<file path="config.mk">
export PLATFORM = ihp-sg13g2
export DESIGN_NAME = stopwatch_counter_flat
export DESIGN_NICKNAME = d
export VERILOG_FILES = /design/src/rtl/stopwatch_counter_pkg.sv /design/src/rtl/stopwatch_counter_if.sv /design/src/rtl/stopwatch_counter_mod_counter.sv /design/src/rtl/stopwatch_counter.sv /design/src/flat_wrapper.sv
export SDC_FILE = /design/constraint.sdc
export NUM_CORES = 1
export LEC_CHECK = 0
export BUFFER_PORTS_ARGS = -buffer_cell sg13g2_buf_4
export CAP_MARGIN = 20
export CELL_PAD_IN_SITES_DETAIL_PLACEMENT = 1
export CELL_PAD_IN_SITES_GLOBAL_PLACEMENT = 1
export CORE_MARGIN = 25
export CORE_UTILIZATION = 39
export DETAILED_ROUTE_END_ITERATION = 7
export GPL_TIMING_DRIVEN = 0
export PLACE_DENSITY = 0.78
export SLEW_MARGIN = 20
export SYNTH_ARGS = -nofsm -noshare
export SYNTH_HDL_FRONTEND = slang
export SYNTH_SLANG_ARGS = --single-unit
</file>
<file path="constraint.sdc">
create_clock -name clk -period 1.3 [get_ports clk]
set_input_delay 0.26 -clock clk [delete_from_list [all_inputs] [get_ports clk]]
set_output_delay 0.26 -clock clk [all_outputs]
set_load 0.02 [all_outputs]
</file>
<file path="src/rtl/stopwatch_counter_pkg.sv">
// Shared field moduli, widths and FSM encoding for the stopwatch datapath.
package stopwatch_counter_pkg;

    localparam int MS_MOD  = 1000;
    localparam int SEC_MOD = 60;
    localparam int MIN_MOD = 60;

    localparam int MS_W  = 10;
    localparam int SEC_W = 6;
    localparam int MIN_W = 6;

    typedef enum logic [1:0] {
        ST_IDLE  = 2'd0,
        ST_RUN   = 2'd1,
        ST_PAUSE = 2'd2
    } state_t;

endpackage

</file>
<file path="src/rtl/stopwatch_counter_if.sv">
// Command, preset and time/lap bundle between the controller and the stopwatch core.
interface stopwatch_counter_if
    import stopwatch_counter_pkg::*;
#(
    parameter int HR_BITS = 7
);
    logic               start;
    logic               stop;
    logic               clear;
    logic               lap;
    logic               load;
    logic [MS_W-1:0]    load_ms;
    logic [SEC_W-1:0]   load_s;
    logic [MIN_W-1:0]   load_min;
    logic [HR_BITS-1:0] load_hr;

    logic [MS_W-1:0]    ms;
    logic [SEC_W-1:0]   s;
    logic [MIN_W-1:0]   min;
    logic [HR_BITS-1:0] hr;
    logic [MS_W-1:0]    lap_ms;
    logic [SEC_W-1:0]   lap_s;
    logic [MIN_W-1:0]   lap_min;
    logic [HR_BITS-1:0] lap_hr;
    logic               lap_valid;
    logic               running;
    logic               overflow;

    modport master (
        output start, stop, clear, lap, load, load_ms, load_s, load_min, load_hr,
        input  ms, s, min, hr, lap_ms, lap_s, lap_min, lap_hr, lap_valid, running, overflow
    );

    modport slave (
        input  start, stop, clear, lap, load, load_ms, load_s, load_min, load_hr,
        output ms, s, min, hr, lap_ms, lap_s, lap_min, lap_hr, lap_valid, running, overflow
    );
endinterface

</file>
<file path="src/rtl/stopwatch_counter_mod_counter.sv">
// Modulo-MOD counter with synchronous load; carry marks the wrap from MOD-1 to 0.
module mod_counter #(
    parameter int MOD = 10,
    parameter int W   = 4
) (
    input  logic         clk,
    input  logic         nreset,
    input  logic         en,
    input  logic         ld,
    input  logic [W-1:0] ld_val,
    output logic [W-1:0] q,
    output logic         carry
);
    logic at_max;

    assign at_max = (q == W'(MOD - 1));
    assign carry  = en && !ld && at_max;

    always_ff @(posedge clk or negedge nreset) begin
        if (!nreset) begin
            q <= '0;
        end else if (ld) begin
            q <= ld_val;
        end else if (en) begin
            q <= at_max ? '0 : q + W'(1);
        end
    end
endmodule

</file>
<file path="src/rtl/stopwatch_counter.sv">
// Run/pause stopwatch: prescaler feeding a ms/s/min/hr carry chain, with lap capture and preset load.
module stopwatch_counter
    import stopwatch_counter_pkg::*;
#(
    parameter int CLK_PER_MS = 50000,
    parameter int HR_BITS    = 7,
    parameter int HR_MAX     = 100,
    parameter int WRAP       = 1
) (
    input  logic               clk,
    input  logic               nreset,
    stopwatch_counter_if.slave bus
);
    localparam int PW = (CLK_PER_MS > 1) ? $clog2(CLK_PER_MS) : 1;
    localparam logic [PW-1:0] PRE_LAST = PW'(CLK_PER_MS - 1);

    function automatic int unsigned clamp_field(int unsigned v, int unsigned m);
        return (v >= m) ? (m - 1) : v;
    endfunction

    state_t             state_q, state_d;
    logic [PW-1:0]      pre_q;
    logic               ovf_q;
    logic               lap_valid_q;
    logic [MS_W-1:0]    ms_q, ms_ld, lap_ms_q;
    logic [SEC_W-1:0]   s_q, s_ld, lap_s_q;
    logic [MIN_W-1:0]   min_q, min_ld, lap_min_q;
    logic [HR_BITS-1:0] hr_q, hr_ld, lap_hr_q;
    logic               load_acc, tick, full, sat_evt, start_ok, ld_all, en_ms;
    logic               c_ms, c_s, c_min, c_hr;

    assign load_acc = bus.load && (state_q != ST_RUN);
    assign ld_all   = bus.clear || load_acc;
    assign tick     = (state_q == ST_RUN) && (pre_q == PRE_LAST);
    assign full     = (ms_q == MS_W'(MS_MOD - 1)) && (s_q == SEC_W'(SEC_MOD - 1)) &&
                      (min_q == MIN_W'(MIN_MOD - 1)) && (hr_q == HR_BITS'(HR_MAX - 1));
    // In saturate mode the chain is frozen at full scale instead of rolling over.
    assign sat_evt  = tick && full && (WRAP == 0);
    assign en_ms    = tick && !bus.clear && !sat_evt;
    assign start_ok = (WRAP != 0) || !ovf_q;

    assign ms_ld  = bus.clear ? '0 : MS_W'(clamp_field(32'(bus.load_ms), MS_MOD));
    assign s_ld   = bus.clear ? '0 : SEC_W'(clamp_field(32'(bus.load_s), SEC_MOD));
    assign min_ld = bus.clear ? '0 : MIN_W'(clamp_field(32'(bus.load_min), MIN_MOD));
    assign hr_ld  = bus.clear ? '0 : HR_BITS'(clamp_field(32'(bus.load_hr), HR_MAX));

    // ---- command decode / next state ----
    always_comb begin
        state_d = state_q;
        if (bus.clear) begin
            state_d = ST_IDLE;
        end else if (load_acc) begin
            state_d = ST_PAUSE;
        end else if (bus.stop) begin
            if (state_q == ST_RUN) state_d = ST_PAUSE;
        end else if (bus.start) begin
            if (state_q != ST_RUN && start_ok) state_d = ST_RUN;
        end
        if (sat_evt && !bus.clear) state_d = ST_PAUSE;
    end

    always_ff @(posedge clk or negedge nreset) begin
        if (!nreset) begin
            state_q <= ST_IDLE;
            ovf_q   <= 1'b0;
        end else begin
            state_q <= state_d;
            if (ld_all) begin
                ovf_q <= 1'b0;
            end else if (c_hr || sat_evt) begin
                ovf_q <= 1'b1;
            end
        end
    end

    // ---- prescaler: holds in PAUSE so a resume continues mid-millisecond ----
    always_ff @(posedge clk or negedge nreset) begin
        if (!nreset) begin
            pre_q <= '0;
        end else if (ld_all) begin
            pre_q <= '0;
        end else if (state_q == ST_RUN) begin
            pre_q <= tick ? '0 : pre_q + PW'(1);
        end
    end

    // ---- carry chain ----
    mod_counter #(.MOD(MS_MOD), .W(MS_W)) u_ms (
        .clk(clk), .nreset(nreset), .en(en_ms), .ld(ld_all), .ld_val(ms_ld),
        .q(ms_q), .carry(c_ms)
    );
    mod_counter #(.MOD(SEC_MOD), .W(SEC_W)) u_s (
        .clk(clk), .nreset(nreset), .en(c_ms), .ld(ld_all), .ld_val(s_ld),
        .q(s_q), .carry(c_s)
    );
    mod_counter #(.MOD(MIN_MOD), .W(MIN_W)) u_min (
        .clk(clk), .nreset(nreset), .en(c_s), .ld(ld_all), .ld_val(min_ld),
        .q(min_q), .carry(c_min)
    );
    mod_counter #(.MOD(HR_MAX), .W(HR_BITS)) u_hr (
        .clk(clk), .nreset(nreset), .en(c_min), .ld(ld_all), .ld_val(hr_ld),
        .q(hr_q), .carry(c_hr)
    );

    // ---- lap capture: samples the pre-edge time ----
    always_ff @(posedge clk or negedge nreset) begin
        if (!nreset) begin
            lap_valid_q <= 1'b0;
            lap_ms_q    <= '0;
            lap_s_q     <= '0;
            lap_min_q   <= '0;
            lap_hr_q    <= '0;
        end else if (bus.clear) begin
            lap_valid_q <= 1'b0;
            lap_ms_q    <= '0;
            lap_s_q     <= '0;
            lap_min_q   <= '0;
            lap_hr_q    <= '0;
        end else if (bus.lap && state_q != ST_IDLE) begin
            lap_valid_q <= 1'b1;
            lap_ms_q    <= ms_q;
            lap_s_q     <= s_q;
            lap_min_q   <= min_q;
            lap_hr_q    <= hr_q;
        end
    end

    assign bus.ms        = ms_q;
    assign bus.s         = s_q;
    assign bus.min       = min_q;
    assign bus.hr        = hr_q;
    assign bus.lap_ms    = lap_ms_q;
    assign bus.lap_s     = lap_s_q;
    assign bus.lap_min   = lap_min_q;
    assign bus.lap_hr    = lap_hr_q;
    assign bus.lap_valid = lap_valid_q;
    assign bus.running   = (state_q == ST_RUN);
    assign bus.overflow  = ovf_q;
endmodule

</file>
<file path="src/flat_wrapper.sv">
// flat-port wrapper written by rule: the top's interface ports become plain ports
module stopwatch_counter_flat import stopwatch_counter_pkg::*;
#(
    parameter int CLK_PER_MS = 50000,
    parameter int HR_BITS    = 7,
    parameter int HR_MAX     = 100,
    parameter int WRAP       = 1
)
  (clk, nreset, bus_start, bus_stop, bus_clear, bus_lap, bus_load, bus_load_ms, bus_load_s, bus_load_min, bus_load_hr, bus_ms, bus_s, bus_min, bus_hr, bus_lap_ms, bus_lap_s, bus_lap_min, bus_lap_hr, bus_lap_valid, bus_running, bus_overflow);
  stopwatch_counter_if #(.HR_BITS(HR_BITS)) bus_i ();
  input  logic clk;
  input  logic nreset;
  input wire logic [$bits(bus_i.start)-1:0] bus_start;
  input wire logic [$bits(bus_i.stop)-1:0] bus_stop;
  input wire logic [$bits(bus_i.clear)-1:0] bus_clear;
  input wire logic [$bits(bus_i.lap)-1:0] bus_lap;
  input wire logic [$bits(bus_i.load)-1:0] bus_load;
  input wire logic [$bits(bus_i.load_ms)-1:0] bus_load_ms;
  input wire logic [$bits(bus_i.load_s)-1:0] bus_load_s;
  input wire logic [$bits(bus_i.load_min)-1:0] bus_load_min;
  input wire logic [$bits(bus_i.load_hr)-1:0] bus_load_hr;
  output wire logic [$bits(bus_i.ms)-1:0] bus_ms;
  output wire logic [$bits(bus_i.s)-1:0] bus_s;
  output wire logic [$bits(bus_i.min)-1:0] bus_min;
  output wire logic [$bits(bus_i.hr)-1:0] bus_hr;
  output wire logic [$bits(bus_i.lap_ms)-1:0] bus_lap_ms;
  output wire logic [$bits(bus_i.lap_s)-1:0] bus_lap_s;
  output wire logic [$bits(bus_i.lap_min)-1:0] bus_lap_min;
  output wire logic [$bits(bus_i.lap_hr)-1:0] bus_lap_hr;
  output wire logic [$bits(bus_i.lap_valid)-1:0] bus_lap_valid;
  output wire logic [$bits(bus_i.running)-1:0] bus_running;
  output wire logic [$bits(bus_i.overflow)-1:0] bus_overflow;
  assign bus_i.start = bus_start;
  assign bus_i.stop = bus_stop;
  assign bus_i.clear = bus_clear;
  assign bus_i.lap = bus_lap;
  assign bus_i.load = bus_load;
  assign bus_i.load_ms = bus_load_ms;
  assign bus_i.load_s = bus_load_s;
  assign bus_i.load_min = bus_load_min;
  assign bus_i.load_hr = bus_load_hr;
  assign bus_ms = bus_i.ms;
  assign bus_s = bus_i.s;
  assign bus_min = bus_i.min;
  assign bus_hr = bus_i.hr;
  assign bus_lap_ms = bus_i.lap_ms;
  assign bus_lap_s = bus_i.lap_s;
  assign bus_lap_min = bus_i.lap_min;
  assign bus_lap_hr = bus_i.lap_hr;
  assign bus_lap_valid = bus_i.lap_valid;
  assign bus_running = bus_i.running;
  assign bus_overflow = bus_i.overflow;
  stopwatch_counter #(.CLK_PER_MS(CLK_PER_MS), .HR_BITS(HR_BITS), .HR_MAX(HR_MAX), .WRAP(WRAP)) u_core (.clk(clk), .nreset(nreset), .bus(bus_i));
endmodule
</file>
-- After elaboration in Yosys (flattened, before gate mapping)
Cells that the tools add are included.
- add/sub/neg operators: 5
- magnitude comparators: 4
- equality and inequality tests: 8
- multiplexer cells: 41
- reduce and logical (&&, ||, !) cells: 26
- operators by type and width (kind ; number):
    2-to-1 mux 6 bit ; 14
    2-to-1 mux 10 bit ; 7
    2-to-1 mux 7 bit ; 7
    2-to-1 mux 16 bit ; 3
    adder 16 x 1 -> 16 bit, second input constant ; 1
    == test 16 bit, second input constant ; 1
    nonzero test 2 bit ; 8
    adder 6 x 1 -> 6 bit, second input constant ; 2
    == test 6 bit, second input constant ; 2
    >= comparator 6 bit, second input constant ; 2
    logical AND 1 bit ; 12
    2-to-1 mux 2 bit ; 6
    adder 10 x 1 -> 10 bit, second input constant ; 1
    == test 10 bit, second input constant ; 1
    >= comparator 10 bit, second input constant ; 1
    nonzero test 4 bit ; 2
    adder 7 x 1 -> 7 bit, second input constant ; 1
    == test 7 bit, second input constant ; 1
    >= comparator 7 bit, second input constant ; 1
    2-to-1 mux 1 bit ; 4
    inequality test 4 x 1 -> 1 bit, second input constant ; 1
    AND reduction 3 bit ; 1
    == test 2 x 1 -> 1 bit, second input constant ; 1
    logical NOT 1 bit ; 2
    2 further kinds ; 2
- flip-flop bits (word level): 78
- input port bits: 36
- logic and storage cells: 96

-- Logic depth before layout (Yosys ltp)
Gate-level depths: netlist of the first run.
- depth after elaboration: 14
- gate-level depth with buffers: 9

-- Modules after synthesis
A second synthesis of the first run with hierarchy kept.
- cells, all modules: 505
- area total of the unflattened synthesis: 7672.7 um2
- by module, submodules not included (module ; times used ; cells an instance ; area each (um2) ; sequential area each (um2)):
    stopwatch_counter ; 1 ; 301 ; 4565.0 ; 2400.5
    mod_counter at u_core.u_min ... ; 2 ; 40 ; 613.2 ; 293.9
    mod_counter at u_core.u_ms ; 1 ; 76 ; 1164.7 ; 489.9
    mod_counter at u_core.u_hr ; 1 ; 48 ; 716.5 ; 342.9

-- Least setup slack after synthesis of the first run
No wires, ideal clock.
- path kind: reg-to-reg
- start point: register u_core.u_ms.q[0]
- end point: register u_core.u_hr.q[4]
- arrival: 1.271 ns
- required time: 1.172 ns
- setup slack: -0.099 ns
- stages on the path, launching flop included: 8
- clock period less this slack: 1.399 ns
- cell sequence: dfrbpq_1 nand4_1 nor4_2 and4_1 buf_8 nand4_1 xor2_1 o21ai_1
- longest elaborated chain between the ends: 7
- ends and longest elaborated chain (element ; line ; source):
    from (decl) ; stopwatch_counter_mod_counter.sv:11 ; output logic [W-1:0] q,
    from (signal assigned) ; stopwatch_counter_mod_counter.sv:23 ; q <= ld_val;
    from (signal assigned) ; stopwatch_counter_mod_counter.sv:25 ; q <= at_max ? '0 : q + W'(1);
    == test 10 bit ; - ;
    logical AND 1 bit (5 in series) ; stopwatch_counter_mod_counter.sv:17 ; assign carry = en && !ld && at_max;
    nonzero test 2 bit (no line) ; - ;
    to (signal assigned) ; stopwatch_counter_mod_counter.sv:23 ;
    to (signal assigned) ; stopwatch_counter_mod_counter.sv:25 ;
    to (decl) ; stopwatch_counter_mod_counter.sv:11 ;
Every way passes these cells.
A chain may end at the register's enable or synchronous reset.

-- Worst setup path in the final report of the first run
- start point: register u_core.u_s.q[0]
- end point: register u_core.u_hr.q[1]
- longest elaborated chain between the ends: 5
- ends and longest elaborated chain (element ; line):
    from (decl) ; stopwatch_counter_mod_counter.sv:11
    from (signal assigned) ; stopwatch_counter_mod_counter.sv:23
    from (signal assigned) ; stopwatch_counter_mod_counter.sv:25
    == test 6 bit ; -
    logical AND 1 bit (3 in series) ; stopwatch_counter_mod_counter.sv:17
    nonzero test 2 bit (no line) ; -
Every way passes these cells.

==> results.md, run 1 <==
- The worst clock skew on the final layout is between 0.01 and 0.015 ns.
- The wire length per cell after detailed routing is 37.0 µm.
- The number of max-cap violations is 0.
- The initial detailed-routing violation count is 436.
- The yosys synthesis warning count is 1.
- The mean instance size in the synthesized netlist is 15.3 µm².
- The number of setup violations in the final report is 33.
- The share of layout cells above drive strength 1 is between 20% and 30%.
- Setup repair after global routing could not meet its margin everywhere.
- In this run, the clock network consumes between 40% and 50% of the power.
- The first global-routing pass estimated between 30 and 40 mm of wire.
- Counting every net in the synthesized netlist gives between 500 and 600.
- The portion of total power attributed to sequential cells is about half.
- Of the synthesized area, sequential elements account for between 50% and 60%.
- The cell internal power dissipation is 5670 µW.
- The via count of the first global-routing pass is ~4700.
- The setup TNS is -2.78 ns.
- The highest fanout seen on the critical path is 7.
- Data on the critical path is required at its endpoint by 1.46 ns.
- Global routing finished with a remaining overflow of 0.
- The final cycle utilization of the critical path is 115%.
- The checks that failed: fanout limit, setup timing.
- Cells fill around three fifths of the core in the end.
- The net count of the finished layout is 770.
- The number of antenna violations at the first check in global routing is 0.
- For this design the ratio of total power to cell area is around 600 nW/µm².
- The biggest area consumer among synthesized cells is dfrbpq_1.
- The post-synthesis register bit count is between 70 and 80.
- The remaining max-slew budget at the tightest pin is between 80% and 90%.
- The share of total power consumed by net switching is between 10% and 20%.
- The setup path with the least slack is of type reg -> reg.
- The H-tree generated during clock tree synthesis spans 4 levels.
- For this run, design rule violations remaining after detail routing come to 0.
- The distinct cell type count of the synthesized netlist is 32.
- The share of total power in combinational logic is between 10% and 20%.
- The leakage power is 0.477 µW.
- Once placement finished, the instance area stood at 9240 µm².
- The endpoint kind of the worst setup timing path is a flop.
- The area enclosed by the die boundary is 36000 µm².
- The worst path in the final design needs a cycle of ~1.5 ns, including I/O delays and setup.
- After synthesis the cells add up to roughly 7600 µm².
- The max-fanout violation count is 1.
- The post-route cell area is roughly 11000 µm².
- Synthesis produced 498 cells.
- For the worst setup path, the data arrival time is about 1.7 ns.
- The routed via count is roughly 5000.
- The total clock buffers created by CTS is 17.
- The maximum clock frequency is 0.671 GHz.
- The chip height is around 190 µm.
- In the routed layout, each cell is associated on average with a via count of about 6.7.
- The wire-length estimate of the detail-placed layout is approximately 17 mm.
- The number of max-slew violations in the final report is 0.
- The run finished, with violations left.
- The startpoint kind of the worst setup timing path is a flop.
- The floorplan has 36 rows.
- The top cell type by area accounts for 50.1% of the synthesized area.
- The number of buffers inserted by port buffering is 94.
- TritonCTS built the clock tree.
- The final setup slack of the worst path is -0.189 ns.
- The actual slew at the worst max-slew pin is roughly 0.29 ns.
- CTS placed an instance of buf_8 at the clock tree root.
- The initial core utilization is about 40%.
- The tightest min-delay check is of the in -> reg type.
- The routability congestion estimate is approximately 0.54.
- The number of hold violations in the final report is 0.
- The width of the die is between 150 and 200 µm.
- At the later pin of the worst-skew pair, clock insertion delay measures roughly 0.3 ns.
- The total net switching power is 1360 µW.
- Ranked by total cell area, the synthesized netlist is headed by dfrbpq_1 50%, nand2_1 7.9%, a21oi_1 6.5%, o21ai_1 5.2%, nor2_1 4.1%.
- The first detailed-routing pass ran for 4 iterations.
- The worst-case IR drop observed on VDD is 11.4 mV.
- The design received a total of 0 well taps at floorplan.
- The maximum number of pins on one net before global-route repair is 17.
- The maximum buffer depth of the clock tree is 2.
- Including well taps, the total number of placed cells is 626.
- In this run the remaining antenna-violating nets after routing total 0.
- The repair_antennas step left the layout with diodes totalling 0.
- The area growth from synthesis to layout is 50.8%.
- The final wirelength is between 20 and 30 mm.
- The finished layout holds 747 standard cells, fillers aside.
- After floorplanning, the core was sized to cover approximately 19000 µm².
- The power after layout is roughly 7000 µW.
- The clock-pin slew reported for the worst setup and hold paths after clock tree synthesis is 0.03 ns.
- Clock tree synthesis found a total of a little under 80 sinks.
- The I/O pin total is 97.
- For this run, the total global-route usage over all layers was measured as between 8 and 9%.
-- path summary, 6_finish.rpt --
path / from / to / slack, ns / depth (start not counted)
max: u_core.u_s.q[0]$_DFFE_PN0P_ / u_core.u_hr.q[1]$_DFFE_PN0P_ / -0.19 / 8
min reg2reg: u_core.bus.lap_min[1]$_DFFE_PN0P_ / u_core.bus.lap_min[1]$_DFFE_PN0P_ / 0.30 / 2
min in group asynchronous: nreset / u_core.bus.lap_s[0]$_DFFE_PN0P_ / 0.56 / 3
min: bus_load_hr[3] / u_core.u_hr.q[3]$_DFFE_PN0P_ / 0.14 / 3
max reg2reg: u_core.u_s.q[0]$_DFFE_PN0P_ / u_core.u_hr.q[1]$_DFFE_PN0P_ / -0.19 / 8
max in group asynchronous: nreset / u_core.bus.lap_valid$_DFFE_PN0P_ / 0.35 / 4
-- layout make-up --
cell class | instances | area, µm²
buffer | 25 | 352
clock inverter | 2 | 10.9
timing repair buffer | 223 | 2750
sequential | 78 | 3840
fill | 1244 | 7450
clock buffer | 30 | 844
multi-input combinational | 368 | 3570
inverter | 21 | 120
-- cell usage after synthesis --
cell       n
a221oi_1   1
xnor2_1    6
nor4_2     3
or2_1      5
nand2_1   83
nand2b_1   9
xor2_1    12
nor3_2     3
buf_1     21
nor2_1    43
buf_8      2
a21o_1     3
o21ai_1   44
and2_1     5
or3_1      4
nand3b_1   3
a21oi_2    1
nor2b_1   12
buf_2      8
a22oi_1   12
nand3_1   23
nor2_2     1
and3_1     1
and4_1     4
nand4_1   15
inv_1     21
a21oi_1   55
mux2_1     1
nand2b_2   1
dfrbpq_1  78
nor3_1    14
nor4_1     4
-- what timing repair did --
action,4_1_cts,5_1_grt
hold buffers,0,0
pin swaps,33,43
gates resized for setup,58,65
endpoints found under the setup margin,56,55
setup buffers,47,56
-- cells in the final DEF, fill, tap and decap left out, drive strengths merged --
| master | count |
|---|---|
| and4 | 4 |
| mux2 | 1 |
| or3 | 4 |
| a21oi | 56 |
| a221oi | 1 |
| and2 | 5 |
| nand3b | 3 |
| nor3 | 17 |
| nor2 | 44 |
| dfrbpq | 78 |
| inv | 23 |
| a21o | 3 |
| buf | 278 |
| nor2b | 12 |
| and3 | 1 |
| o21ai | 44 |
| nand4 | 15 |
| nor4 | 7 |
| nand2b | 10 |
| a22oi | 12 |
| or2 | 5 |
| nand3 | 23 |
| xor2 | 12 |
| xnor2 | 6 |
| nand2 | 83 |
-- sequential cells by signal (all words and copies together) (netlist names) --
name	count
u_core.u_hr.q	7
u_core.bus.lap_min	6
u_core.u_min.q	6
u_core.bus.lap_hr	7
u_core.bus.overflow	1
u_core.pre_q	16
u_core.state_q	2
u_core.u_ms.q	10
u_core.bus.lap_valid	1
u_core.u_s.q	6
u_core.bus.lap_s	6
u_core.bus.lap_ms	10
-- logic make-up after synthesis --
kind of cell | synth area share, %
muxes | 0.238
AOI/OAI and AO/OA | 14.4
xor gates and xnor gates | 3.43
DFF | 50.1
and+or+nand+nor | 26.7
buffers and inverters | 5.07
-- per-layer routing --
layer / vias up / GRT usage (%) / wire, µm / part of all wire [%]
Metal5: - / 0 / 16 / 0.058
Metal1: 2260 / - / - / -
Metal3: 224 / 13.6 / 11600 / 42
Metal4: 4 / 0.271 / 1800 / 6.5
Metal2: 2497 / 22.4 / 14200 / 51
-- power by group through the flow --
| stage | Combinational, µW | Sequential [µW] | Clock (µW) |
|---|---|---|---|
| 6_report | 744 | 3460 | 2830 |
| 5_1_grt | 795 | 3460 | 2940 |
| 4_1_cts | 613 | 3450 | 2820 |
| 3_5_place_dp | 559 | 3480 | 0 |
| 3_3_place_gp | 512 | 3470 | 0 |
| 2_1_floorplan | 187 | 3500 | 0 |
-- worst max-delay path, stage by stage, from the launching register on --
cell and delay (ns):
dfrbpq_1 0.18, buf_1 0.15, nand2_1 0.13, nor3_2 0.15, and4_1 0.23, buf_8 0.10, nand3_1 0.13, xor2_1 0.15
o21ai_1 0.13
-- through the flow --
| step | hold WS, ns | setup slack [ns] |
|---|---|---|
| 2_1_floorplan | 0.309 | -0.0584 |
| 3_3_place_gp | 0.288 | -0.254 |
| 3_5_place_dp | 0.296 | -0.689 |
| 4_1_cts | 0.134 | -0.152 |
| 5_1_grt | 0.128 | -0.271 |
| 6_report | 0.140 | -0.189 |
Note: power is estimated with default switching activity, not from simulation.
==> run 2, diff against run 1 <==
- ABC_CLOCK_PERIOD_IN_PS: default -> 1300
- SYNTH_HIERARCHICAL: default -> 1
==> run 2 against run 1 <==
  * Clock power is 2% lower
  * Setup slack got worse by 1.3 ns
  * Clock skew decreased by 0.0061 ns
  * Final cell count fell by 3.7%
  * Via count fell by 13%
  * Critical path depth up 13
  * Largest cell class unchanged
  * Sequential power is essentially flat
  * Largest power group unchanged
  * The flow still finishes with violations (fanout limit, setup timing)
  * Flip-flop and latch count stayed put
  * Global-route usage decreased by 0.48 points
==> results.md, run 2 <==
- The post-route DRC violation count is 0.
- In this run, the number of DRC markers left after iteration 0 of detailed routing was around 260.
- The most numerous cell in the Yosys netlist is nand2_1.
- The clock reaches the later pin of the worst-skew pair after about 0.30 ns.
- The flow ran to the end, but the final reports show violations.
- The chip height is 190 µm.
- The combined area of all synthesized cells is roughly 7700 µm².
- Leaving out fill and tap cells, the most frequent cells in the layout are 102 x buf_4, 99 x nand2_1, 95 x buf_1, 63 x dfrbpq_1, 55 x a21oi_1.
- Counting flops and latches in the post-synthesis netlist gives between 70 and 80.
- The setup slack at placement is -2.40 ns.
- The data arrival time of the critical path is around 3 ns.
- The cell internal power dissipation is roughly 5600 µW.
- Counting I/O delays and the setup requirement, the final critical path takes between 2 and 3 ns.
- The final reports fail on fanout limit, setup timing.
- Across all hold checks on the routed design, the worst slack comes to about 0.17 ns.
- At the end of the flow, the number of nets in the layout was 742.
- The initial core utilization is between 40% and 50%.
- The via count of the first global-routing pass is ~4600.
- The area fraction of the dominant cell type after synthesis is between 40% and 50%.
- The share of total power in combinational logic is under 10%.
- The part of the total power dissipated in the clock network is 40.3%.
- The HPWL after detailed placement is 16.6 mm.
- The root buffer cell chosen for the clock tree is buf_8.
- The number of max-cap violations is 0.
- Counting flops per register, the top entry is u_core/pre_q.
- The number of setup violations in the final report is 28.
- The leakage power is 0.515 µW.
- The path class of the tightest hold or removal check is in -> reg.
- The cell count after synthesis is a little over 500.
- The combined area of the multi-input logic cells is about 3600 µm².
- Cells fill a little under three fifths of the core in the end.
- The register with the most flip-flops in the layout has 16 of them.
- By count the netlist is led by 101 x nand2_1, 78 x dfrbpq_1, 55 x a21oi_1.
- Once routing completed, OpenROAD measured the worst setup slack at -1.52 ns.
- The total net switching power is ~1300 µW.
- After clock tree synthesis, the flow added hold-fix buffers numbering 0.
- The clock-pin slew reported for the worst setup and hold paths after clock tree synthesis is 0.03 ns.
- The H-tree depth is 4.
- The maximum clock frequency is ~0.35 GHz.
- During synthesis, Yosys emitted a total of 8 warnings.
- The setup path with the least slack is of type reg -> reg.
- The netlist uses 29 different library cells.
- The number of max-slew violations in the final report is 0.
- The routed design has approximately 23 mm of wire.
- During tapcell insertion the tool placed 0 well taps.
- Of the total power, registers draw 50.6%.
- slightly below 100 I/O pins were placed.
- The die is approximately 190 µm wide.
- In this run the standard cell core region covers 19000 µm².
- The most used flip-flop cell after synthesis is dfrbpq_1.
- The share of layout cells above drive strength 1 is about a quarter.
- The congestion estimate from routability-driven global placement came to around 0.52.
- The floorplan row count is 36.
- In the finished design, the share of the clock period the worst path needs comes to 217%.
- The die covers 36200 µm².
- The number of hold violations in the final report is 0.
- Once detail routing completed, the nets flagged for antenna violations numbered 0.
- The highest fanout seen on the critical path is 4.
- Setup repair after global routing could not meet its margin everywhere.
- Entering global routing, the biggest net connects 17 pins.
- The wire length of the first global-routing pass is ~34 mm.
- The share of total power consumed by net switching is 18.3%.
- The filler cells instantiated in the layout total ~1300.
- The power after layout is approximately 6900 µW.
- The number of iterations in the first detailed-routing pass is 4.
- For the pin with the worst max-slew slack, the measured transition is roughly 0.27 ns.
- The routed via count is 4355.
- By area the synthesized netlist is led by dfrbpq_1 50%, nand2_1 9.6%, a21oi_1 6.5%, o21ai_1 4.1%, nor2_1 3.7%.
- The area taken by flip-flops and latches is just under 4000 µm².
- The maximum buffer depth of the clock tree is 2.
- After detailed routing, the average wire length per cell comes to about 31 µm.
- The endpoint kind of the worst setup timing path is a flop.
- The synthesized netlist net count is roughly 540.
- The required time at the worst-slack endpoint is 1.46 ns.
- After detailed routing, the number of vias per cell comes to ~6.
- The leading cell type in the layout, fill and taps excluded is buf_4.
- The mean instance size in the synthesized netlist is between 15 and 20 µm².
- The count of inserted antenna diode cells is 0.
- The global routing usage summed across all routing layers is under 10%.
- The power per unit of standard cell area is between 600 and 700 nW/µm².
- TritonCTS built the clock tree.
- The number of clock buffers added by TritonCTS is 17.
- The max-fanout violation count is 1.
- The global-route congestion overflow total is 0.
- The startpoint kind of the worst setup timing path is a flop.
- The number of buffers inserted by port buffering is 95.
- The clock net in this run drives a total of 78 sinks.
- Clock skew on the completed layout was measured at 0.00765 ns.
- The setup TNS is -23.44 ns.
- Summing the sequential cell areas from Yosys gives 49.8% of the chip area.
- The number of antenna violations at the first check in global routing is 0.
- The worst pin sits at a relative slew slack of between 80 and 90%.
- The area growth from synthesis to layout is 41.6%.
- The biggest area consumer among synthesized cells is dfrbpq_1.
- The worst-case IR drop observed on VDD is approximately 16 mV.
-- run 2: changes by cell type in the layout (fill, tap and decap cells not counted), moves of 7 or more --
cell     before  now
a21oi_1      48   55
buf_2        19   10
buf_8        14    7
buf_1       122   95
nand2_1      76   99
nor2_2       11    3
a21oi_2       8    0
xnor2_1       6   14
buf_16       25   18
o21ai_1      44   35
inv_1        22   29
-- run 2: area by class of cell --
type / count / share of cell area (%)
clock buffer: 30 / 7.77
clock inverter: 2 / 0.100
timing repair buffer: 182 / 20.2
multi-input combinational: 375 / 32.9
inverter: 32 / 1.72
sequential: 78 / 35.4
buffer: 20 / 1.87
-- run 2: path summary, 6_finish.rpt --
check / from / to / slack (ns) / depth (start not counted)
worst max-delay path: u_core/pre_q[15]$_DFFE_PN0P_ / u_core/u_hr/q[6]$_DFFE_PN0P_ / -1.52 / 21
worst min-delay path: bus_load / u_core/state_q[1]$_DFFE_PN0P_ / 0.17 / 3
worst max register to register: u_core/pre_q[15]$_DFFE_PN0P_ / u_core/u_hr/q[6]$_DFFE_PN0P_ / -1.52 / 21
worst min register to register: u_core/bus.lap_valid$_DFFE_PN0P_ / u_core/bus.lap_valid$_DFFE_PN0P_ / 0.30 / 2
max in group asynchronous: nreset / u_core/pre_q[2]$_DFFE_PN0P_ / 0.30 / 4
min in group asynchronous: nreset / u_core/u_hr/q[4]$_DFFE_PN0P_ / 0.36 / 2
-- run 2: routing by layer --
| metal | track usage [%] | routed length [µm] | up-vias |
|---|---|---|---|
| Metal4 | 0.110 | 473 | 0 |
| Metal1 | - | - | 2193 |
| Metal3 | 12.1 | 9050 | 85 |
| Metal5 | 0 | 0 | - |
| Metal2 | 22.4 | 13100 | 2077 |
-- run 2: repair_timing --
action	4_1_cts	5_1_grt
pin swaps	18	18
resized for setup	34	21
setup buffers	100	15
setup endpoints to repair	42	49
-- run 2: power groups by stage --
stage	logic [µW]	clock network (µW)	registers, µW
final	625	2770	3480
after floorplan	204	0	3540
after global placement	548	0	3510
after global routing	681	2910	3490
after CTS	624	2800	3480
after detailed placement	610	0	3500
-- run 2: metrics by stage --
stage	instance area (µm²)	cells
finish	10900	719
global route	10900	719
CTS	10700	715
detailed placement	9380	640
global placement	9090	600
floorplan	7710	505
-- run 2: logic make-up (layout without fill, tap and decap cells) --
| family | Yosys count | count (layout) | share of synthesized area [%] |
|---|---|---|---|
| AND/OR/NAND/NOR | 249 | 249 | 28.4 |
| flip-flops | 78 | 78 | 49.8 |
| buffers and inverters | 52 | 266 | 4.80 |
| multiplexers | 1 | 1 | 0.236 |
| AO/OA/AOI/OAI | 100 | 100 | 12.1 |
| XOR/XNOR | 25 | 25 | 4.73 |
-- run 2: critical path: stages (launching register included) --
cell      delay (ns)
dfrbpq_2        0.20
inv_4           0.03
nor4_2          0.15
nand4_1         0.14
buf_2           0.12
nor2_2          0.08
nand4_1         0.12
buf_2           0.13
buf_8           0.08
buf_16          0.07
nor3_2          0.12
nand3_1         0.15
nor4_2          0.18
nor2b_2         0.16
nand3_1         0.14
nor4_2          0.16
nor2b_2         0.20
nand4_1         0.15
buf_2           0.13
nor3_2          0.07
nor2_1          0.05
a22oi_1         0.07
==> run 3, diff against run 2 <==
- BUFFER_PORTS_ARGS: -buffer_cell sg13g2_buf_4 -> -buffer_cell sg13g2_buf_2
- CAP_MARGIN: 20 -> 10
==> run 3 against run 2 <==
  * The run still ends with fanout limit, setup timing unresolved
  * Critical path depth shrank 1
  * First-iteration DRC count shrank 7.6%
  * Via count increased by 3.2%
  * Final cell count grew 0.56%
  * Maximum frequency increased by 0.95%
  * Largest cell class unchanged
  * Highest routed layer unchanged
==> results.md, run 3 (synthesis gave the netlist of run 2 again) <==
- Across all layers, the routed design uses between 4000 and 5000 vias.
- In this run the static leakage power is 0.529 µW.
- The wire length of the first global-routing pass is 35.0 mm.
- The worst clock skew on the final layout is between 0.005 and 0.006 ns.
- The highest fanout seen on the critical path is 4.
- The via count of the first global-routing pass is between 4000 and 5000.
- The register ranked first by flip-flop count is u_core/pre_q.
- The area growth from synthesis to layout is 34.8%.
- The number of antenna violations at the first check in global routing is 0.
- Data on the critical path arrives at its endpoint at between 2 and 3 ns.
- The number of max-cap violations is 0.
- For the worst setup path, the data required time is about 1.5 ns.
- The final reports fail on fanout limit, setup timing.
- The power per unit of standard cell area is between 600 and 700 nW/µm².
- The library cell used most frequently in the layout, excluding fill and tap cells, is buf_2.
- The worst hold path belongs to the class in -> reg.
- The cts-stage hold buffer count is 0.
- After layout, the worst setup slack is -1.50 ns.
- The total area inside the core boundary comes to around 19000 µm².
- The flow ran to the end, but the final reports show violations.
- The post-place instance area is 8870 µm².
- The register with the most flip-flops in the layout has 16 of them.
- The floorplan step set the die width to roughly 190 µm.
- The routability congestion estimate is 0.517.
- The number of setup violations in the final report is 28.
- Measured against its own limit, the worst slew margin works out to 88.5%.
- For this floorplan the total number of well-tap instances is 0.
- The global routing usage summed across all routing layers is 8.63%.
- The library cells used most frequently in the layout, excluding fill and tap cells, are 111 x buf_2, 98 x nand2_1, 96 x buf_1, 65 x dfrbpq_1, 51 x a21oi_1.
- The floorplan has 36 rows.
- The max-fanout violation count is 1.
- Counting I/O delays and the setup requirement, the final critical path takes ~2.8 ns.
- After detailed routing, the number of vias per cell comes to 6.21.
- The critical path class is reg -> reg.
- In this run the vertical extent of the chip is 190 µm.
- Overall power consumption after layout is estimated at about 7000 µW.
- The maximum buffer depth of the clock tree is 2.
- For this run, design rule violations remaining after detail routing come to 0.
- The routed design has between 20 and 25 mm of wire.
- The maximum clock frequency is approximately 0.36 GHz.
- The number of fill cells is around 1300.
- Entering global routing, the biggest net connects 17 pins.
- The die covers around 36000 µm².
- The number of max-slew violations in the final report is 0.
- The count of nets left with antenna violations once routing finished came out at 0.
- The total half-perimeter wirelength after legalization and detailed placement is about 16 mm.
- The final critical path takes up 215% of the cycle.
- STA classifies the critical path startpoint as a flop.
- The count of buffers added on input and output ports is between 90 and 100.
- The worst setup path is captured at a flop.
- The root buffer cell chosen for the clock tree is buf_8.
- Setup repair after global routing could not meet its margin everywhere.
- The clock tree synthesis step divided the H-tree into 4 levels.
- The post-route cell area is between 10000 and 15000 µm².
- The share of layout cells above drive strength 1 is between 20% and 30%.
- The clock-pin slew reported for the worst setup and hold paths after clock tree synthesis is around 0.03 ns.
- The number of iterations in the first detailed-routing pass is 5.
- The clock drives roughly 80 sinks.
- Summed over all layers, the global routing overflow is 0.
- The highest ir drop seen on vdd is ~9.1 mV.
- The wire length per cell after detailed routing is ~32 µm.
- The initial detailed-routing violation count is ~240.
- The clock insertion delay at the later pin of the skew report is approximately 0.29 ns.
- The number of hold violations in the final report was 0.
- The number of clock buffers added by TritonCTS is 17.
- For this run, the post-layout net count is about 750.
- TritonCTS built the clock tree.
- The I/O pin total is 97.
- The initial utilization of the core area, before any placement, comes to between 40% and 50%.
- The actual slew at the worst max-slew pin is about 0.29 ns.
- The count of inserted antenna diode cells is 0.
[run 3: changes by cell type in the layout (fill, tap and decap cells not counted), moves of 2 or more]
cell,delta
a21oi_1,-4
a21oi_2,+4
buf_2,+101
buf_4,-96
dfrbpq_1,+2
dfrbpq_2,-2
nor2_1,+2
nor2_2,-2
[run 3: final cells by class]
class	instances	area (µm²)	share of cell area, %
Clock inverter	2	10.9	0.105
Timing Repair Buffer	186	1660	16.0
Multi-Input combinational cell	375	3610	34.8
Inverter	32	181	1.75
Buffer	20	203	1.96
Sequential cell	78	3840	37.2
Clock buffer	30	844	8.16
[run 3: what timing repair did]
action | 4_1_cts | 5_1_grt
endpoints found under the setup margin | 40 | 48
setup buffers | 122 | 20
gates resized for setup | 29 | 27
hold endpoints to repair | 0 | 0
pin swaps | 20 | 24
[run 3: worst paths after layout]
check | startpoint | endpoint | slack, ns | cells past startpoint
min | bus_load_min[4] | u_core/u_min/q[4]$_DFFE_PN0P_ | 0.21 | 4
min in group asynchronous | nreset | u_core/u_hr/q[4]$_DFFE_PN0P_ | 0.43 | 2
max reg2reg | u_core/pre_q[11]$_DFFE_PN0P_ | u_core/u_hr/q[4]$_DFFE_PN0P_ | -1.50 | 20
min reg2reg | u_core/bus.lap_hr[4]$_DFFE_PN0P_ | u_core/bus.lap_hr[4]$_DFFE_PN0P_ | 0.29 | 2
max | u_core/pre_q[11]$_DFFE_PN0P_ | u_core/u_hr/q[4]$_DFFE_PN0P_ | -1.50 | 20
max in group asynchronous | nreset | u_core/pre_q[3]$_DFFE_PN0P_ | 0.28 | 4
[run 3: worst max-delay path: stages, from the launching register on]
cell and delay [ns]:
dfrbpq_1 0.22, nor4_2 0.15, nand4_1 0.16, buf_2 0.12, nor2_2 0.06, nand4_1 0.10
buf_2 0.12, buf_8 0.08, buf_16 0.07, nor3_2 0.10, nand3_1 0.16, nor4_2 0.16
nor2b_2 0.15, nand3_1 0.16, nor4_2 0.17, nor2b_2 0.19, nand3_1 0.12, buf_2 0.12
nor2b_2 0.05, xnor2_1 0.08, o21ai_1 0.10
[run 3: routing by layer]
layer | routed length [µm] | vias up | share of wire, % | track usage, %
Metal1 | - | 2203 | - | -
Metal2 | 12900 | 2148 | 56 | 23.2
Metal3 | 9010 | 142 | 39 | 11.9
Metal4 | 1010 | 0 | 4.4 | 0.785
Metal5 | 0 | - | 0 | 0
[run 3: metrics by stage]
stage	setup WS [ns]	util, %	std cells	TNS [ns]	hold slack, ns
after global placement	-2.15	45.1	600	-47.28	0.281
after CTS	-1.40	54.5	742	-27.48	0.184
final	-1.50	54.4	723	-22.92	0.210
after floorplan	-1.47	-	505	-19.21	0.283
after global routing	-1.73	54.4	723	-27.97	0.203
after detailed placement	-2.33	46.7	641	-42.17	0.287
[run 3: power breakdown]
group / total (µW) / switching (µW) / internal, µW
Clock: 2780 / 820 / 1960
Combinational: 558 / 345 / 213
Sequential: 3470 / 92.6 / 3380
